<file path="src/rtl/serial_subtractor_pkg.sv">
// Shared definitions for the bit-serial subtractor: FSM encodings and
// the helper that sizes the bit counter from the operand width.
package serial_subtractor_pkg;

  typedef enum logic [1:0] {
    ST_IDLE  = 2'd0,
    ST_SHIFT = 2'd1,
    ST_DONE  = 2'd2
  } state_e;

  localparam int DEFAULT_WIDTH = 4;

  function automatic int cnt_width(input int width);
    return (width > 2) ? $clog2(width) : 1;
  endfunction

endpackage

</file>
<file path="src/rtl/serial_subtractor_if.sv">
// Start/done request bus between a sequencing datapath (master) and the
// serial subtractor (slave).
interface serial_subtractor_if #(
  parameter int WIDTH = 4
) ();

  logic             Start;
  logic [WIDTH-1:0] A;
  logic [WIDTH-1:0] B;
  logic             Bin;
  logic             Busy;
  logic             Done;
  logic [WIDTH-1:0] D;
  logic             Bout;

  modport master (
    output Start, A, B, Bin,
    input  Busy, Done, D, Bout
  );

  modport slave (
    input  Start, A, B, Bin,
    output Busy, Done, D, Bout
  );

endinterface

</file>
<file path="src/rtl/serial_subtractor_full_subtractor.sv">
// Combinational one-bit full-subtractor cell: D = A - B - Bin with borrow-out.
module full_subtractor (
  input  logic A,
  input  logic B,
  input  logic Bin,
  output logic D,
  output logic Bout
);

  assign D    = A ^ B ^ Bin;
  assign Bout = (~A & B) | (~(A ^ B) & Bin);

endmodule

</file>
<file path="src/rtl/serial_subtractor.sv">
// Bit-serial WIDTH-bit subtractor: one full-subtractor cell reused LSB first,
// borrow carried in a register, result published on D/Bout when Done pulses.
module serial_subtractor
  import serial_subtractor_pkg::*;
#(
  parameter int WIDTH = DEFAULT_WIDTH
) (
  input  logic                CLK,
  input  logic                RST_N,
  serial_subtractor_if.slave  bus
);

  localparam int CW = cnt_width(WIDTH);

  state_e           state_q, state_d;
  logic [WIDTH-1:0] opa_q, opa_d;
  logic [WIDTH-1:0] opb_q, opb_d;
  logic [WIDTH-2:0] res_q, res_d;
  logic [WIDTH-1:0] d_q, d_d;
  logic [CW-1:0]    cnt_q, cnt_d;
  logic             br_q, br_d;
  logic             bout_q, bout_d;
  logic             busy_q, busy_d;
  logic             done_q, done_d;

  logic             cell_d_s;
  logic             cell_bout_s;
  logic [WIDTH-1:0] res_cat_s;

  full_subtractor u_cell (
    .A    (opa_q[0]),
    .B    (opb_q[0]),
    .Bin  (br_q),
    .D    (cell_d_s),
    .Bout (cell_bout_s)
  );

  // Working result holds the WIDTH-1 bits already produced; this cycle's bit
  // joins as the MSB, so on the last bit the concatenation is the full answer.
  assign res_cat_s = {cell_d_s, res_q};

  // State and datapath registers
  always_ff @(posedge CLK or negedge RST_N) begin
    if (!RST_N) begin
      state_q <= ST_IDLE;
      opa_q   <= '0;
      opb_q   <= '0;
      res_q   <= '0;
      d_q     <= '0;
      cnt_q   <= '0;
      br_q    <= 1'b0;
      bout_q  <= 1'b0;
      busy_q  <= 1'b0;
      done_q  <= 1'b0;
    end else begin
      state_q <= state_d;
      opa_q   <= opa_d;
      opb_q   <= opb_d;
      res_q   <= res_d;
      d_q     <= d_d;
      cnt_q   <= cnt_d;
      br_q    <= br_d;
      bout_q  <= bout_d;
      busy_q  <= busy_d;
      done_q  <= done_d;
    end
  end

  // Next-state, operand shifting and result capture
  always_comb begin
    state_d = state_q;
    opa_d   = opa_q;
    opb_d   = opb_q;
    res_d   = res_q;
    d_d     = d_q;
    cnt_d   = cnt_q;
    br_d    = br_q;
    bout_d  = bout_q;

    case (state_q)
      ST_IDLE, ST_DONE: begin
        if (bus.Start) begin
          opa_d   = bus.A;
          opb_d   = bus.B;
          br_d    = bus.Bin;
          res_d   = '0;
          cnt_d   = '0;
          state_d = ST_SHIFT;
        end else begin
          state_d = ST_IDLE;
        end
      end
      ST_SHIFT: begin
        opa_d = {1'b0, opa_q[WIDTH-1:1]};
        opb_d = {1'b0, opb_q[WIDTH-1:1]};
        res_d = res_cat_s[WIDTH-1:1];
        br_d  = cell_bout_s;
        cnt_d = cnt_q + 1'b1;
        if (cnt_q == CW'(WIDTH - 1)) begin
          d_d     = res_cat_s;
          bout_d  = cell_bout_s;
          state_d = ST_DONE;
        end else begin
          state_d = ST_SHIFT;
        end
      end
      default: begin
        state_d = ST_IDLE;
      end
    endcase

    busy_d = (state_d == ST_SHIFT);
    done_d = (state_d == ST_DONE);
  end

  assign bus.Busy = busy_q;
  assign bus.Done = done_q;
  assign bus.D    = d_q;
  assign bus.Bout = bout_q;

endmodule

</file>
<file path="src/flat_wrapper.sv">
// flat-port wrapper written by rule: the top's interface ports become plain ports
module serial_subtractor_flat import serial_subtractor_pkg::*;
#(
  parameter int WIDTH = DEFAULT_WIDTH
)
  (CLK, RST_N, bus_Start, bus_A, bus_B, bus_Bin, bus_Busy, bus_Done, bus_D, bus_Bout);
  serial_subtractor_if #(.WIDTH(WIDTH)) bus_i ();
  input  logic CLK;
  input  logic RST_N;
  input wire logic [$bits(bus_i.Start)-1:0] bus_Start;
  input wire logic [$bits(bus_i.A)-1:0] bus_A;
  input wire logic [$bits(bus_i.B)-1:0] bus_B;
  input wire logic [$bits(bus_i.Bin)-1:0] bus_Bin;
  output wire logic [$bits(bus_i.Busy)-1:0] bus_Busy;
  output wire logic [$bits(bus_i.Done)-1:0] bus_Done;
  output wire logic [$bits(bus_i.D)-1:0] bus_D;
  output wire logic [$bits(bus_i.Bout)-1:0] bus_Bout;
  assign bus_i.Start = bus_Start;
  assign bus_i.A = bus_A;
  assign bus_i.B = bus_B;
  assign bus_i.Bin = bus_Bin;
  assign bus_Busy = bus_i.Busy;
  assign bus_Done = bus_i.Done;
  assign bus_D = bus_i.D;
  assign bus_Bout = bus_i.Bout;
  serial_subtractor #(.WIDTH(WIDTH)) u_core (.CLK(CLK), .RST_N(RST_N), .bus(bus_i));
endmodule
</file>
<file path="config.mk">
export PLATFORM = asap7
export DESIGN_NAME = serial_subtractor_flat
export DESIGN_NICKNAME = d
export VERILOG_FILES = /design/src/rtl/serial_subtractor_pkg.sv /design/src/rtl/serial_subtractor_if.sv /design/src/rtl/serial_subtractor_full_subtractor.sv /design/src/rtl/serial_subtractor.sv /design/src/flat_wrapper.sv
export SDC_FILE = /design/constraint.sdc
export NUM_CORES = 1
export LEC_CHECK = 0
export BUFFER_PORTS_ARGS = -buffer_cell BUFx2_ASAP7_75t_R
export CORE_MARGIN = 0.75
export CORE_UTILIZATION = 40
export CORNER = BC
export DETAILED_ROUTE_END_ITERATION = 10
export PLACE_DENSITY = 0.71
export SLEW_MARGIN = 10
export SYNTH_ARGS = -nofsm -noshare
export SYNTH_HDL_FRONTEND = slang
export SYNTH_HIERARCHICAL = 1
export SYNTH_MINIMUM_KEEP_SIZE = 0
export SYNTH_SLANG_ARGS = --single-unit
</file>
<file path="constraint.sdc">
# times in ps, capacitances in fF
create_clock -name CLK -period 180 [get_ports CLK]
set_clock_uncertainty 20 [all_clocks]
set_input_delay 9 -clock CLK [delete_from_list [all_inputs] [get_ports CLK]]
set_output_delay 9 -clock CLK [all_outputs]
set_load 1 [all_outputs]
</file>
<file path="asap7_excerpts/config.mk">
# Excerpt of asap7/config.mk
# A value set with ?= is a default, which the design's own settings replace.
export DONT_USE_CELLS          = *x1p*_ASAP7* *xp*_ASAP7*
export DONT_USE_CELLS          += SDF* ICG*
export IO_PLACER_H             ?= M4
export IO_PLACER_V             ?= M5
export PLACE_DENSITY ?= 0.60
export MIN_ROUTING_LAYER       ?= M2
export MIN_CLK_ROUTING_LAYER   ?= M4
export MAX_ROUTING_LAYER       ?= M7
</file>
<file path="asap7_excerpts/tech.lef">
# Excerpt of asap7/lef/asap7_tech_1x_201209.lef
LAYER M1
  TYPE ROUTING ;
  DIRECTION VERTICAL ;
  PITCH 0.036 ;
  WIDTH 0.018 ;
END M1
LAYER M2
  TYPE ROUTING ;
  DIRECTION HORIZONTAL ;
  WIDTH 0.018 ;
  PITCH 0.045 0.036 ;
END M2
LAYER M3
  TYPE ROUTING ;
  DIRECTION VERTICAL ;
  PITCH 0.036 ;
  WIDTH 0.018 ;
END M3
LAYER M4
  TYPE ROUTING ;
  DIRECTION HORIZONTAL ;
  PITCH 0.048 ;
  WIDTH 0.024 ;
END M4
LAYER M5
  TYPE ROUTING ;
  DIRECTION VERTICAL ;
  PITCH 0.048 ;
  WIDTH 0.024 ;
END M5
LAYER M6
  TYPE ROUTING ;
  DIRECTION HORIZONTAL ;
  PITCH 0.064 ;
  WIDTH 0.032 ;
END M6
LAYER M7
  TYPE ROUTING ;
  DIRECTION VERTICAL ;
  PITCH 0.064 ;
  WIDTH 0.032 ;
  TYPE ROUTING ;
  DIRECTION VERTICAL ;
END M7
# Excerpt of asap7/lef/asap7sc7p5t_28_R_1x_220121a.lef
SITE asap7sc7p5t
  CLASS CORE ;
  SIZE 0.054 BY 0.270 ;
END asap7sc7p5t
</file>
<file path="asap7_excerpts/setRC.tcl">
# Excerpt of asap7/setRC.tcl
# Resistance in kohm and capacitance in fF, per um of wire. Final timing uses extracted values instead.
set_layer_rc -layer M2 -resistance 4.62311E-02 -capacitance 1.84542E-01
set_layer_rc -layer M3 -resistance 3.63251E-02 -capacitance 1.53955E-01
set_layer_rc -layer M4 -resistance 2.03083E-02 -capacitance 1.89434E-01
set_layer_rc -layer M5 -resistance 1.93005E-02 -capacitance 1.71593E-01
set_layer_rc -layer M6 -resistance 1.18619E-02 -capacitance 1.76146E-01
set_layer_rc -layer M7 -resistance 1.25311E-02 -capacitance 1.47030E-01
set_wire_rc -signal -resistance 3.23151E-02 -capacitance 1.73323E-01
set_wire_rc -clock -resistance 5.13971E-02 -capacitance 1.44549E-01
</file>
<file path="asap7_excerpts/cells.lib">
/* Parts of the Liberty data used for synthesis and timing (excerpt, values as in the source). It
   holds, for a selection of cell families, the type with the most instances after synthesis of run
   1. Some cells of the worst setup path after synthesis of run 1 are included. Some of that path's
   arcs have their delay table, with only the index points near the path's slews and loads. Of an
   arc's conditions, only those that set its delay on the path are kept. The other tables are
   samples, cut to their first index points. Units and nominal conditions, the same in each file,
   are given once. Everything else is left out. */
/* asap7/lib/NLDM/asap7sc7p5t_AO_RVT_FF_nldm_211120.lib.gz */
library (asap7sc7p5t_AO_RVT_FF_nldm_211120) {
  delay_model : table_lookup;
  capacitive_load_unit (1,ff);
  leakage_power_unit : "1pW";
  time_unit : "1ps";
  voltage_unit : "1V";
  nom_temperature : 0;
  nom_voltage : 0.77;
  operating_conditions (PVT_0P77V_0C) {
    process : 1;
    temperature : 0;
    voltage : 0.77;
  }
  cell (AO21x1_ASAP7_75t_R) {
    area : 0.08748;
    leakage_power () {
      value : 82.0151;
    }
    pin (Y) {
      direction : output;
      function : "(A1 * A2) + (B)";
    }
    pin (A1) {
      direction : input;
      capacitance : 0.620008;
      rise_capacitance : 0.620008;
      fall_capacitance : 0.611597;
    }
    pin (A2) {
      direction : input;
      capacitance : 0.634173;
      rise_capacitance : 0.634173;
      fall_capacitance : 0.634001;
    }
    pin (B) {
      direction : input;
      capacitance : 0.634463;
      rise_capacitance : 0.626818;
      fall_capacitance : 0.634463;
    }
  }
}
/* asap7/lib/NLDM/asap7sc7p5t_INVBUF_RVT_FF_nldm_220122.lib.gz */
library (asap7sc7p5t_INVBUF_RVT_FF_nldm_211120) {
  lu_table_template (delay_template_7x7_x1) {
    variable_1 : input_net_transition;
    variable_2 : total_output_net_capacitance;
  }
  cell (INVx1_ASAP7_75t_R) {
    area : 0.04374;
    leakage_power () {
      value : 32.6162;
    }
    pin (Y) {
      direction : output;
      function : "!A";
    }
    pin (A) {
      direction : input;
      capacitance : 0.683716;
      rise_capacitance : 0.683678;
      fall_capacitance : 0.683716;
    }
  }
  cell (INVx3_ASAP7_75t_R) {
    area : 0.0729;
    pin (Y) {
      direction : output;
      function : "!A";
      timing () {
        related_pin : "A";
        timing_sense : negative_unate;
        timing_type : combinational;
        cell_fall (delay_template_7x7_x1) {
          index_1 ("20, 40");
          index_2 ("1.44, 2.88");
          values ( \
            "6.05869, 8.23703", \
            "7.5174, 10.3766" \
          );
        }
      }
    }
    pin (A) {
      direction : input;
      capacitance : 1.95945;
      rise_capacitance : 1.95867;
      fall_capacitance : 1.95945;
    }
  }
}
/* asap7/lib/NLDM/asap7sc7p5t_OA_RVT_FF_nldm_211120.lib.gz */
library (asap7sc7p5t_OA_RVT_FF_nldm_211120) {
  lu_table_template (delay_template_7x7_x1) {
    variable_1 : input_net_transition;
    variable_2 : total_output_net_capacitance;
  }
  power_lut_template (power_template_7x7_x1) {
    variable_1 : input_transition_time;
    variable_2 : total_output_net_capacitance;
  }
  cell (OA211x2_ASAP7_75t_R) {
    area : 0.11664;
    leakage_power () {
      value : 109.87;
    }
    pin (Y) {
      direction : output;
      function : "(A1 * B * C) + (A2 * B * C)";
      timing () {
        related_pin : "B";
        timing_sense : positive_unate;
        timing_type : combinational;
        when : "(A1 * A2 * C)";
        cell_fall (delay_template_7x7_x1) {
          index_1 ("5, 10, 20");
          index_2 ("1.44, 2.88");
          values ( \
            "25.5709, 28.4498", \
            "27.1545, 30.0301", \
            "30.2822, 33.1619" \
          );
        }
      }
      internal_power () {
        related_pin : "C";
        when : "(!A1 * A2 * B)";
        rise_power (power_template_7x7_x1) {
          index_1 ("5, 10");
          index_2 ("1.44, 2.88, 5.76");
          values ( \
            "0.241871, 0.248194, 0.257926", \
            "0.239628, 0.245737, 0.255553" \
          );
        }
      }
    }
    pin (A1) {
      direction : input;
      capacitance : 0.541166;
      rise_capacitance : 0.536639;
      fall_capacitance : 0.541166;
    }
    pin (A2) {
      direction : input;
      capacitance : 0.570419;
      rise_capacitance : 0.570067;
      fall_capacitance : 0.570419;
    }
    pin (B) {
      direction : input;
      capacitance : 0.437017;
      rise_capacitance : 0.437017;
      fall_capacitance : 0.430291;
    }
    pin (C) {
      direction : input;
      capacitance : 0.447261;
      rise_capacitance : 0.447261;
      fall_capacitance : 0.439142;
    }
  }
}
/* asap7/lib/NLDM/asap7sc7p5t_SIMPLE_RVT_FF_nldm_211120.lib.gz */
library (asap7sc7p5t_SIMPLE_RVT_FF_nldm_250407) {
  lu_table_template (delay_template_7x7) {
    variable_1 : input_net_transition;
    variable_2 : total_output_net_capacitance;
  }
  cell (FAx1_ASAP7_75t_R) {
    area : 0.20412;
    pin (CON) {
      direction : output;
      function : "(!A * !B) + (!A * !CI) + (!B * !CI)";
    }
    pin (SN) {
      direction : output;
      function : "(A * B * !CI) + (A * !B * CI) + (!A * B * CI) + (!A * !B * !CI)";
      timing () {
        related_pin : "A";
        timing_sense : non_unate;
        timing_type : combinational;
        cell_rise (delay_template_7x7) {
          index_1 ("5, 10");
          index_2 ("1.44, 2.88");
          values ( \
            "34.4309, 51.8447", \
            "35.513, 52.9564" \
          );
        }
      }
    }
    pin (A) {
      direction : input;
      capacitance : 2.04328;
      rise_capacitance : 2.04328;
      fall_capacitance : 2.0414;
    }
    pin (B) {
      direction : input;
      capacitance : 2.24198;
      rise_capacitance : 2.23871;
      fall_capacitance : 2.24198;
    }
    pin (CI) {
      direction : input;
      capacitance : 1.65129;
      rise_capacitance : 1.64904;
      fall_capacitance : 1.65129;
    }
  }
  cell (NAND2x1_ASAP7_75t_R) {
    area : 0.08748;
    pin (Y) {
      direction : output;
      function : "(!A) + (!B)";
      timing () {
        related_pin : "B";
        timing_sense : negative_unate;
        timing_type : combinational;
        cell_fall (delay_template_7x7) {
          index_1 ("40, 80");
          index_2 ("0.72, 1.44, 2.88");
          values ( \
            "9.01385, 12.2779, 17.3905", \
            "10.4924, 14.7092, 21.5665" \
          );
        }
      }
    }
    pin (A) {
      direction : input;
      capacitance : 1.07898;
      rise_capacitance : 1.07898;
      fall_capacitance : 1.04531;
    }
    pin (B) {
      direction : input;
      capacitance : 1.08055;
      rise_capacitance : 1.07894;
      fall_capacitance : 1.08055;
    }
  }
  cell (NOR2x1_ASAP7_75t_R) {
    area : 0.08748;
    pin (Y) {
      direction : output;
      function : "(!A * !B)";
      timing () {
        related_pin : "A";
        timing_sense : negative_unate;
        timing_type : combinational;
        cell_rise (delay_template_7x7) {
          index_1 ("10, 20");
          index_2 ("0.72, 1.44");
          values ( \
            "8.09743, 10.0696", \
            "9.68593, 12.0373" \
          );
        }
      }
    }
    pin (A) {
      direction : input;
      capacitance : 1.08944;
      rise_capacitance : 1.05275;
      fall_capacitance : 1.08944;
    }
    pin (B) {
      direction : input;
      capacitance : 1.10419;
      rise_capacitance : 1.10419;
      fall_capacitance : 1.10223;
    }
  }
}
/* asap7/lib/NLDM/asap7sc7p5t_SEQ_RVT_FF_nldm_220123.lib */
library (asap7sc7p5t_SEQ_RVT_FF_nldm_220123) {
  lu_table_template (delay_template_7x7) {
    variable_1 : input_net_transition;
    variable_2 : total_output_net_capacitance;
  }
  power_lut_template (passive_power_template_7x1) {
    variable_1 : input_transition_time;
  }
  cell (DFFASRHQNx1_ASAP7_75t_R) {
    area : 0.37908;
    leakage_power () {
      value : 190.671;
    }
    pin (QN) {
      direction : output;
      function : "IQN";
      timing () {
        related_pin : "CLK";
        timing_sense : non_unate;
        timing_type : rising_edge;
        cell_fall (delay_template_7x7) {
          index_1 ("5, 10, 20");
          index_2 ("0.72, 1.44");
          values ( \
            "36.5224, 40.4407", \
            "38.0546, 41.9779", \
            "40.8568, 44.7739" \
          );
        }
      }
    }
    pin (CLK) {
      direction : input;
      capacitance : 0.503152;
      rise_capacitance : 0.503152;
      fall_capacitance : 0.502958;
      internal_power () {
        when : "(!D * !RESETN * !SETN * !QN)";
        rise_power (passive_power_template_7x1) {
          index_1 ("5, 10, 20");
          values ( \
            "0.3345, 0.32966, 0.324972" \
          );
        }
      }
    }
    pin (D) {
      direction : input;
      capacitance : 0.623429;
      rise_capacitance : 0.623429;
      fall_capacitance : 0.620511;
    }
    pin (RESETN) {
      direction : input;
      capacitance : 0.802909;
      rise_capacitance : 0.802909;
      fall_capacitance : 0.800303;
    }
    pin (SETN) {
      direction : input;
      capacitance : 1.16446;
      rise_capacitance : 1.16211;
      fall_capacitance : 1.16446;
    }
    ff (IQN,IQNN) {
      clear : "!SETN";
      clocked_on : "CLK";
      next_state : "!D";
      preset : "!RESETN";
    }
  }
}
</file>
The excerpt's cells in the synthesized netlist of run 1
Instances and area: DFFASRHQNx1 (number 21, area of all instances 7.961 um^2); AO21x1 (number 15, area of all instances 1.312 um^2); INVx1 (number 15, area of all instances 0.656 um^2); OA211x2 (number 12, area of all instances 1.400 um^2); NAND2x1 (number 11, area of all instances 0.962 um^2); NOR2x1 (number 6, area of all instances 0.525 um^2); INVx3 (number 2, area of all instances 0.146 um^2); FAx1 (number 1, area of all instances 0.204 um^2); other types (15) (number 44, area of all instances 4.447 um^2); total (number 127, area of all instances 17.613 um^2).

Worst setup path after synthesis of run 1, arc by arc
No wires, ideal clock.

Path type: reg2reg. Clock arrival at the launching flip-flop: 0.0 ps.

Arc by arc: DFFASRHQNx1 (pins CLK -> QN, edges rise -> fall, input slew 0.0 ps, fanout 1, load capacitance 0.68 fF, arc delay 34.8 ps); INVx1 (pins A -> Y, edges fall -> rise, input slew 14.1 ps, fanout 3, load capacitance 3.12 fF, arc delay 14.6 ps); INVx3 (pins A -> Y, edges rise -> fall, input slew 21.4 ps, fanout 1, load capacitance 2.04 fF, arc delay 7.1 ps); FAx1 (pins A -> SN, edges fall -> rise, input slew 8.4 ps, fanout 2, load capacitance 1.69 fF, arc delay 38.2 ps); NAND2x1 (pins B -> Y, edges rise -> fall, input slew 41.5 ps, fanout 1, load capacitance 0.43 fF, arc delay 7.7 ps); OA211x2 (pins B -> Y, edges fall -> fall, input slew 10.9 ps, fanout 1, load capacitance 1.09 fF, arc delay 26.8 ps); NOR2x1 (pins A -> Y, edges fall -> rise, input slew 10.4 ps, fanout 1, load capacitance 0.62 fF, arc delay 7.9 ps).

Data arrival time: 137.1 ps. Required time: 145.2 ps. Path slack: 8.1 ps.

==> impl_metrics.env, run 1 <==
export IMPL_fp_dieH_um=8.14
export IMPL_crit_type="flip-flop to flip-flop"
export IMPL_antenna_left=0
export IMPL_drv_slew=0
export IMPL_fp_dieW_um=8.14
export IMPL_timing_critical_path_to="u_core/res_q[2]"
export IMPL_worstPathMaxFanout=3
export IMPL_dp_final_hpwl_um=230
export IMPL_post_route_worst_setup_slack_ps=-0.889
export IMPL_leakage_power_of_the_design_uw=0.0108
export IMPL_viasPerCell=5.76
export IMPL_design_core_area_um2=42.7
export IMPL_synthesized_instance_count=127
export IMPL_start_util=0.413
export IMPL_timing_max_slew_rel_slack=0.779
export IMPL_crit_start="u_core/br_q"
export IMPL_cts_tree="done"
export IMPL_antenna_diode_count=0
export IMPL_yosys_warnings=34
export IMPL_utilization=0.538
export IMPL_cts_inserted_buffers=3
export IMPL_synthesized_flop_and_latch_total=21
export IMPL_finalHoldWorstSlack_ps=0.322
export IMPL_violations="setup timing"
export IMPL_drc=0
export IMPL_cp_required_ps=186
export IMPL_setup_viol=1
export IMPL_max_freq_mhz=5530
export IMPL_vdd_ir_drop_worst_v=0.00666
export IMPL_synthDistinctLibCells=23
export IMPL_clk_latency_ps=36
export IMPL_io_pins=19
export IMPL_route_final_wire_length_um=330
export IMPL_drive_gt1_frac=0.442
export IMPL_outcome="finished, violations left"
export IMPL_grt_max_degree=22
export IMPL_crit_arrival_ps=187
export IMPL_fp_row_count=24
export IMPL_drv_max_cap_violation_count=0
export IMPL_drt_first_pass_iters=2
export IMPL_global_route_usage_total=0.0646
export IMPL_yosysSeqAreaShare=0.452
export IMPL_setup_reg_to_reg_worst_slack_ps=-0.9
export IMPL_post_cts_setup_buffers=0
export IMPL_clock_tree_buffer_depth=2
export IMPL_fillCellCount=234
export IMPL_clk_root_buf="BUFx2"
export IMPL_mappedNetlistArea_um2=17.6
export IMPL_clock_input_transition_at_the_sequential_cells_of_the_worst_setup_and_hold_paths_ps=28
export IMPL_power_per_cell_area_mw_per_mm2=45600
export IMPL_timing_hold_worst_class="primary input to flip-flop"
export IMPL_hold_violations=0
export IMPL_placement_setup_worst_slack_ps=1.13
export IMPL_synth_area_per_cell_um2=0.139
export IMPL_cts_sinks=21
export IMPL_final_min_period_over_clock_period=1.00
export IMPL_first_iter_violations=42
export IMPL_flow_area_growth_from_synthesis_pct=30.4
export IMPL_buffer_ports_inserted=18
export IMPL_cp_start_kind="flip-flop"
export IMPL_routed_wire_length_per_instance_um=1.39
export IMPL_fin_crit_ps=181
export IMPL_fin_total_pwr_uw=1050
export IMPL_worst_r2r_path_depth=5
export IMPL_dr_total_vias=1371
export IMPL_first_global_vias=1353
export IMPL_unrepaired_setup_endpoints_after_global_routing="true"
export IMPL_global_route_wire_length_before_repair_um=552
export IMPL_reg2reg_to="u_core/res_q[2]"
export IMPL_clock_tree_htree_level_count=1
export IMPL_worst_slew_pin_transition_ps=70.6
export IMPL_grt_remaining_overflow=0
export IMPL_worstSetupEndpointType="flip-flop"
export IMPL_routability_driven_placement_congestion_ratio=0.484
export IMPL_floorplan_die_area_um2=66.2
export IMPL_r2r_start="u_core/br_q"
export IMPL_num_nets_final=204
[cells by family (layout without fill, tap and decap cells)]
group / count (synthesis) / count (layout) / share of synthesized area
AO/OA/AOI/OAI: 40 / 40 / 0.236
AND/OR/NAND/NOR: 35 / 35 / 0.180
buffers and inverters: 28 / 71 / 0.109
flip-flops: 21 / 21 / 0.452
adder cells (fa/ha/maj): 1 / 1 / 0.0116
other: 1 / 21 / 0.00248
XOR/XNOR: 1 / 1 / 0.00911
[where the power goes]
part | leakage (µW) | switching, µW | internal (µW)
clock | 0.000174 | 56.1 | 29.8
combinational | 0.00825 | 278 | 318
sequential | 0.00241 | 68.2 | 296
total | 0.0108 | 402 | 644
[critical path, stage by stage, from the launching register on]
cell         delay, ps
DFFASRHQNx1         49
INVx1               14
FAx1                45
NAND2x1              8
OA211x2             27
NOR2x1               8
[worst min-delay path by stage]
stage,start,end,depth (start not counted)
after floorplan,RST_N,u_core/br_q,0
after global placement,RST_N,u_core/cnt_q[1],1
after detailed placement,RST_N,u_core/bus.D[0],1
after CTS,bus_Start,u_core/bus.Busy,3
after global routing,bus_A[2],u_core/opa_q[2],5
final,bus_Start,u_core/cnt_q[1],3
[cell usage after synthesis, drive strengths merged]
master     number  area, µm²
DFFASRHQN      21       7.96
INV            18      0.948
AO21           17       1.52
OA211          12       1.40
NAND2          11      0.962
BUF            10      0.977
AND2            8      0.700
NOR2            6      0.525
AND4            5      0.510
OAI21           4      0.467
OR3             4      0.350
AOI21           3      0.350
OA21            3      0.306
AO32            1      0.117
FA              1      0.204
OR4             1      0.117
TIEHI           1     0.0437
XOR2            1      0.160
[layout by cell type, fill, tap and decap left out]
cell type and count:
AND2x2 8, AND4x1 5, AO21x1 15, AO21x2 2, AO32x1 1, AOI21x1 3
BUFx2 45, BUFx3 7, BUFx6f 1, DFFASRHQNx1 21, FAx1 1, INVx1 14
INVx2 1, INVx3 2, INVx8 1, NAND2x1 11, NOR2x1 6, OA211x2 12
OA21x2 3, OAI21x1 4, OR3x1 4, OR4x2 1, TIEHIx1 21, XOR2x2 1
[per-layer routing]
layer	GRT usage	vias to the layer above	part of all wire	wire length [µm]
M1	-	524	-	-
M7	0	-	0	0
M5	0.0237	0	0.030	10
M2	0.129	768	0.35	117
M6	0	0	0	0
M4	0.0125	19	0.055	18
M3	0.145	60	0.55	183
[cell type report]
cell class | instances | area, µm² | area share
clock buffer | 4 | 0.292 | 0.0127
inverter | 18 | 0.962 | 0.0419
multi-input combinational | 77 | 7.68 | 0.335
sequential | 21 | 7.96 | 0.347
tap | 48 | 1.40 | 0.0610
tie | 21 | 0.919 | 0.0400
timing repair buffer | 49 | 3.75 | 0.163
[stage by stage]
step                      setup TNS, ps  std cells  instance area, µm²
final                            -0.889        238                23.0
after global routing              -10.8        238                23.0
after CTS                        -0.720        238                23.0
after detailed placement              0        211                21.0
after global placement                0        211                21.0
after floorplan                       0        147                18.5
[what timing repair did]
action | in CTS | in global routing
hold buffers | 23 | 0
gates resized for setup | 1 | 0
hold endpoints to repair | 35 | 0
pin swaps | 2 | 0
endpoints found under the setup margin | 1 | 2
[flip-flops by register name (all words and copies together) (netlist names)]
register         count
u_core/br_q          1
u_core/bus.Bout      1
u_core/bus.Busy      1
u_core/bus.D         4
u_core/bus.Done      1
u_core/cnt_q         2
u_core/opa_q         4
u_core/opb_q         4
u_core/res_q         3
No activity file was read; power rests on OpenSTA's default activity.
==> inputs of run 2 (changes only) <==
- SKIP_CTS_REPAIR_TIMING: unset -> 1
==> run 2 against run 1 <==
Against the previous run:
- the run still ends with setup timing unresolved
- first-iteration DRC count fell by 24%
- setup slack got worse by 3.2 ps
- core utilization up 0.44 points
- global-route usage is 0.33 points lower
- design area is 0.83% higher
- power rose by 1.3%
- critical endpoint unchanged
- highest routed layer unchanged
==> impl_metrics.env, run 2 (same netlist as run 1, synthesis figures left out) <==
export IMPL_outcome="finished, violations left"
export IMPL_violations="setup timing"
export IMPL_num_nets_final=206
export IMPL_multi_input_gate_area_um2=7.68
export IMPL_first_iter_violations=32
export IMPL_r2r_start="u_core/opa_q[0]"
export IMPL_global_route_wire_length_before_repair_um=518
export IMPL_drc=0
export IMPL_final_min_period_over_clock_period=1.02
export IMPL_max_freq_mhz=5430
export IMPL_power_sequential_fraction=0.344
export IMPL_start_util=0.413
export IMPL_final_instance_count_excl_fill=240
export IMPL_grt_remaining_overflow=0
export IMPL_flow_area_growth_from_synthesis_pct=31.5
export IMPL_dp_cells=211
export IMPL_fp_dieH_um=8.14
export IMPL_drv_max_cap_violation_count=0
export IMPL_clock_input_transition_at_the_sequential_cells_of_the_worst_setup_and_hold_paths_ps=26
export IMPL_fin_total_pwr_uw=1060
export IMPL_drive_gt1_frac=0.453
export IMPL_utilization=0.542
export IMPL_setup_reg_to_reg_worst_slack_ps=-4
export IMPL_viasPerCell=5.65
export IMPL_cp_start_kind="flip-flop"
export IMPL_post_route_worst_setup_slack_ps=-4.14
export IMPL_m4_wirelength_um=18
export IMPL_layout_common_cells="BUFx2, DFFASRHQNx1, TIEHIx1"
export IMPL_route_final_wire_length_um=325
export IMPL_floorplan_die_area_um2=66.2
export IMPL_fin_crit_ps=184
export IMPL_detailroute_wirelength_m3_um=177
export IMPL_place_area_um2=21.0
export IMPL_timing_max_slew_rel_slack=0.781
export IMPL_global_route_usage_total=0.0613
export IMPL_clk_root_buf="BUFx2"
export IMPL_clock_tree_buffer_depth=2
export IMPL_top_layer_in_use="M5"
export IMPL_drt_first_pass_iters=4
export IMPL_cts_inserted_buffers=3
export IMPL_hold_path_origin="bus_B[2]"
export IMPL_dp_final_hpwl_um=230
export IMPL_cts_tree="done"
export IMPL_layout_cell_area_non_filler_um2=23.2
export IMPL_switching_power_uw=403
export IMPL_power_per_cell_area_mw_per_mm2=45800
export IMPL_seqCellArea_um2=7.96
export IMPL_worstSetupEndpointType="flip-flop"
export IMPL_placement_setup_worst_slack_ps=1.13
export IMPL_worstPathMaxFanout=3
export IMPL_routability_driven_placement_congestion_ratio=0.484
export IMPL_design_core_area_um2=42.7
export IMPL_buffer_ports_inserted=18
export IMPL_p_sw_frac=0.380
export IMPL_drv_slew=0
export IMPL_crit_type="flip-flop to flip-flop"
export IMPL_grt_max_degree=22
export IMPL_io_pins=19
export IMPL_antenna_left=0
export IMPL_setup_viol=1
export IMPL_crit_start="u_core/opa_q[0]"
export IMPL_power_clock_fraction=0.080
export IMPL_hold_violations=0
export IMPL_fillCellCount=227
export IMPL_power_frac_comb=0.576
export IMPL_most_common_library_cell_in_the_layout_ignoring_fill_and_taps="BUFx2"
export IMPL_routed_wire_length_per_instance_um=1.35
export IMPL_antenna_diode_count=0
export IMPL_m2_length_um=116
export IMPL_cts_sinks=21
export IMPL_fp_dieW_um=8.14
export IMPL_timing_hold_worst_class="primary input to flip-flop"
export IMPL_fp_row_count=24
export IMPL_unrepaired_setup_endpoints_after_global_routing="true"
export IMPL_crit_arrival_ps=187
export IMPL_leakage_power_of_the_design_uw=0.0110
export IMPL_intPower_uw=657
export IMPL_dr_total_vias=1355
export IMPL_first_global_vias=1251
export IMPL_vdd_ir_drop_worst_v=0.00671
export IMPL_clock_tree_htree_level_count=1
export IMPL_clk_latency_ps=35
export IMPL_worst_slew_pin_transition_ps=70.1
export IMPL_cp_required_ps=183
run 2: cell count changes in the layout (fill, tap and decap cells not counted):
cell,change
BUFx3,+2
INVx1,-1
INVx2,+1
run 2: metal layers:
layer | track usage | vias to the layer above
M4 | 0.0106 | 19
M2 | 0.125 | 744
M1 | - | 528
M6 | 0 | 0
M5 | 0.0349 | 0
M7 | 0 | -
M3 | 0.128 | 64
run 2: worst max-delay path: stages (launching register included):
cell         delay, ps
DFFASRHQNx1         46
INVx2               10
INVx3                7
FAx1                32
BUFx3               18
NAND2x1              5
OA211x2             26
NOR2x1               8
run 2: path summary, 6_finish.rpt:
check | end | cells past startpoint
max reg2reg | u_core/res_q[2] | 7
min in group asynchronous | u_core/bus.D[0] | 5
min | u_core/opb_q[2] | 5
max in group asynchronous | u_core/opb_q[1] | 5
min reg2reg | u_core/bus.D[2] | 1
max | u_core/res_q[2] | 7
run 2: power groups by stage:
| stage | logic (µW) | clock network (µW) | registers, µW |
|---|---|---|---|
| after detailed placement | 571 | 0 | 370 |
| after CTS | 573 | 85.4 | 364 |
| after global placement | 560 | 0 | 368 |
| after floorplan | 497 | 0 | 356 |
| final | 611 | 84.7 | 365 |
| after global routing | 643 | 90.0 | 370 |
run 2: area by class of cell:
class / count / area share
inverters: 18 / 0.0422
clock buffers: 4 / 0.0126
tie cells: 21 / 0.0397
repair buffers: 51 / 0.169
flip-flops and latches: 21 / 0.344
well taps: 48 / 0.0605
multi-input cells: 77 / 0.332
run 2: metrics by stage:
step                hold slack, ps  TNS, ps
floorplan                    -27.9        0
CTS                          -39.8    -2.67
finish                       0.765    -4.14
global route                 0.270    -11.9
global placement           -0.0356        0
detailed placement           0.537        0
==> inputs of run 3 (changes only) <==
- HOLD_SLACK_MARGIN: unset -> 6.0
==> run 3 against run 2 <==
Against the previous run:
- the flow still finishes with violations (setup timing)
- flip-flop and latch count unchanged
- worst hold slack better by 12 ps
- core utilization up 1.4 points
- via count up 3.5%
- sequential share of layout area down 0.84 points
- fmax down 0.23%
- combinational power up 2%
- final cell count up 3.3%
- critical endpoint unchanged
==> impl_metrics.env, run 3 (same netlist as run 1, synthesis figures left out) <==
export IMPL_place_area_um2=21.0
export IMPL_fp_dieH_um=8.14
export IMPL_setup_reg_to_reg_worst_slack_ps=-5
export IMPL_fp_row_count=24
export IMPL_cts_sinks=21
export IMPL_design_core_area_um2=42.7
export IMPL_cts_inserted_buffers=3
export IMPL_tns_ps=-4.57
export IMPL_most_common_library_cell_in_the_layout_ignoring_fill_and_taps="BUFx2"
export IMPL_antenna_diode_count=0
export IMPL_fin_total_pwr_uw=1070
export IMPL_routed_wire_length_per_instance_um=1.38
export IMPL_max_freq_mhz=5420
export IMPL_clock_input_transition_at_the_sequential_cells_of_the_worst_setup_and_hold_paths_ps=25
export IMPL_route_final_wire_length_um=341
export IMPL_outcome="finished, violations left"
export IMPL_timing_hold_worst_class="primary input to flip-flop"
export IMPL_layout_common_cells="BUFx2, DFFASRHQNx1, TIEHIx1"
export IMPL_clock_tree_htree_level_count=1
export IMPL_flow_area_growth_from_synthesis_pct=34.8
export IMPL_fp_dieW_um=8.14
export IMPL_io_pins=19
export IMPL_drv_slew=0
export IMPL_antenna_left=0
export IMPL_dp_cells=211
export IMPL_worst_slew_pin_transition_ps=71.1
export IMPL_routability_driven_placement_congestion_ratio=0.484
export IMPL_drc=0
export IMPL_setup_viol=1
export IMPL_drive_gt1_frac=0.475
export IMPL_reg2reg_to="u_core/res_q[2]"
export IMPL_timing_max_slew_rel_slack=0.778
export IMPL_viasPerCell=5.65
export IMPL_hold_path_origin="bus_A[1]"
export IMPL_vdd_ir_drop_worst_v=0.00689
export IMPL_clk_latency_ps=35
export IMPL_drt_first_pass_iters=4
export IMPL_whs_endpoint="u_core/opa_q[1]"
export IMPL_finalHoldWorstSlack_ps=12.4
export IMPL_grt_max_degree=22
export IMPL_post_route_worst_setup_slack_ps=-4.57
export IMPL_first_iter_violations=33
export IMPL_global_route_wire_length_before_repair_um=518
export IMPL_m4_wirelength_um=21
export IMPL_worst_r2r_path_depth=7
export IMPL_fin_crit_ps=185
export IMPL_buffer_ports_inserted=18
export IMPL_detailroute_wirelength_m3_um=188
export IMPL_r2r_start="u_core/opa_q[0]"
export IMPL_power_per_cell_area_mw_per_mm2=45100
export IMPL_cp_start_kind="flip-flop"
export IMPL_clk_root_buf="BUFx2"
export IMPL_cts_tree="done"
export IMPL_final_instance_count_excl_fill=248
export IMPL_worstSetupEndpointType="flip-flop"
export IMPL_crit_arrival_ps=188
export IMPL_hold_violations=0
export IMPL_start_util=0.413
export IMPL_dp_final_hpwl_um=230
export IMPL_hold_path_depth=6
export IMPL_crit_type="flip-flop to flip-flop"
export IMPL_floorplan_die_area_um2=66.2
export IMPL_num_nets_final=214
export IMPL_worstPathMaxFanout=3
export IMPL_m2_length_um=116
export IMPL_violations="setup timing"
export IMPL_clock_tree_buffer_depth=2
export IMPL_global_route_usage_total=0.0613
export IMPL_final_min_period_over_clock_period=1.03
export IMPL_unrepaired_setup_endpoints_after_global_routing="true"
export IMPL_dr_total_vias=1402
export IMPL_drv_max_cap_violation_count=0
export IMPL_layout_cell_area_non_filler_um2=23.7
export IMPL_grt_remaining_overflow=0
export IMPL_cp_required_ps=183
export IMPL_leakage_power_of_the_design_uw=0.0114
export IMPL_first_global_vias=1251
-- run 3: changes by cell type in the layout (fill, tap and decap cells not counted) --
cell,previous run,this run
BUFx2,45,53
-- run 3: metrics by stage --
| step | setup WS [ps] | utilization |
|---|---|---|
| 5_1_grt | -11.1 | 0.556 |
| 4_1_cts | -2.67 | 0.498 |
| 2_1_floorplan | 8.11 | - |
| 3_5_place_dp | 1.13 | 0.491 |
| 3_3_place_gp | 6.14 | 0.491 |
| 6_report | -4.57 | 0.556 |
-- run 3: cell type report --
cell class | count | area, µm²
clock buffer | 4 | 0.292
multi-input combinational | 77 | 7.68
timing repair buffer | 59 | 4.51
tap | 48 | 1.40
sequential | 21 | 7.96
tie | 21 | 0.919
inverter | 18 | 0.977
fill | 227 | 19.0
-- run 3: power breakdown --
part / internal [µW] / leakage (µW) / total (µW) / switching [µW]
clock network: 29.8 / 0.000174 / 84.4 / 54.6
logic: 339 / 0.00880 / 622 / 284
registers: 296 / 0.00241 / 365 / 68.3
-- run 3: how the worst max path moves through the flow --
stage	from	endpoint	slack, ps
final	u_core/opa_q[0]	u_core/res_q[2]	-5
after floorplan	u_core/opa_q[0]	u_core/res_q[2]	8
after CTS	u_core/opa_q[0]	u_core/res_q[2]	-3
after global routing	u_core/opa_q[0]	u_core/res_q[2]	-11
after detailed placement	u_core/opa_q[0]	u_core/res_q[2]	1
after global placement	u_core/opa_q[0]	u_core/res_q[2]	6
-- run 3: critical path, stage by stage, from the launching register on --
cell         delay [ps]
DFFASRHQNx1          46
INVx2                10
INVx3                 7
FAx1                 32
BUFx3                18
NAND2x1               5
OA211x2              26
NOR2x1                8
-- run 3: metal layers --
metal,global-route usage,vias to the layer above,part of all wire
M6,0,0,0
M3,0.128,61,0.55
M1,-,544,-
M2,0.125,778,0.34
M5,0.0349,0,0.041
M4,0.0106,19,0.062
M7,0,-,0
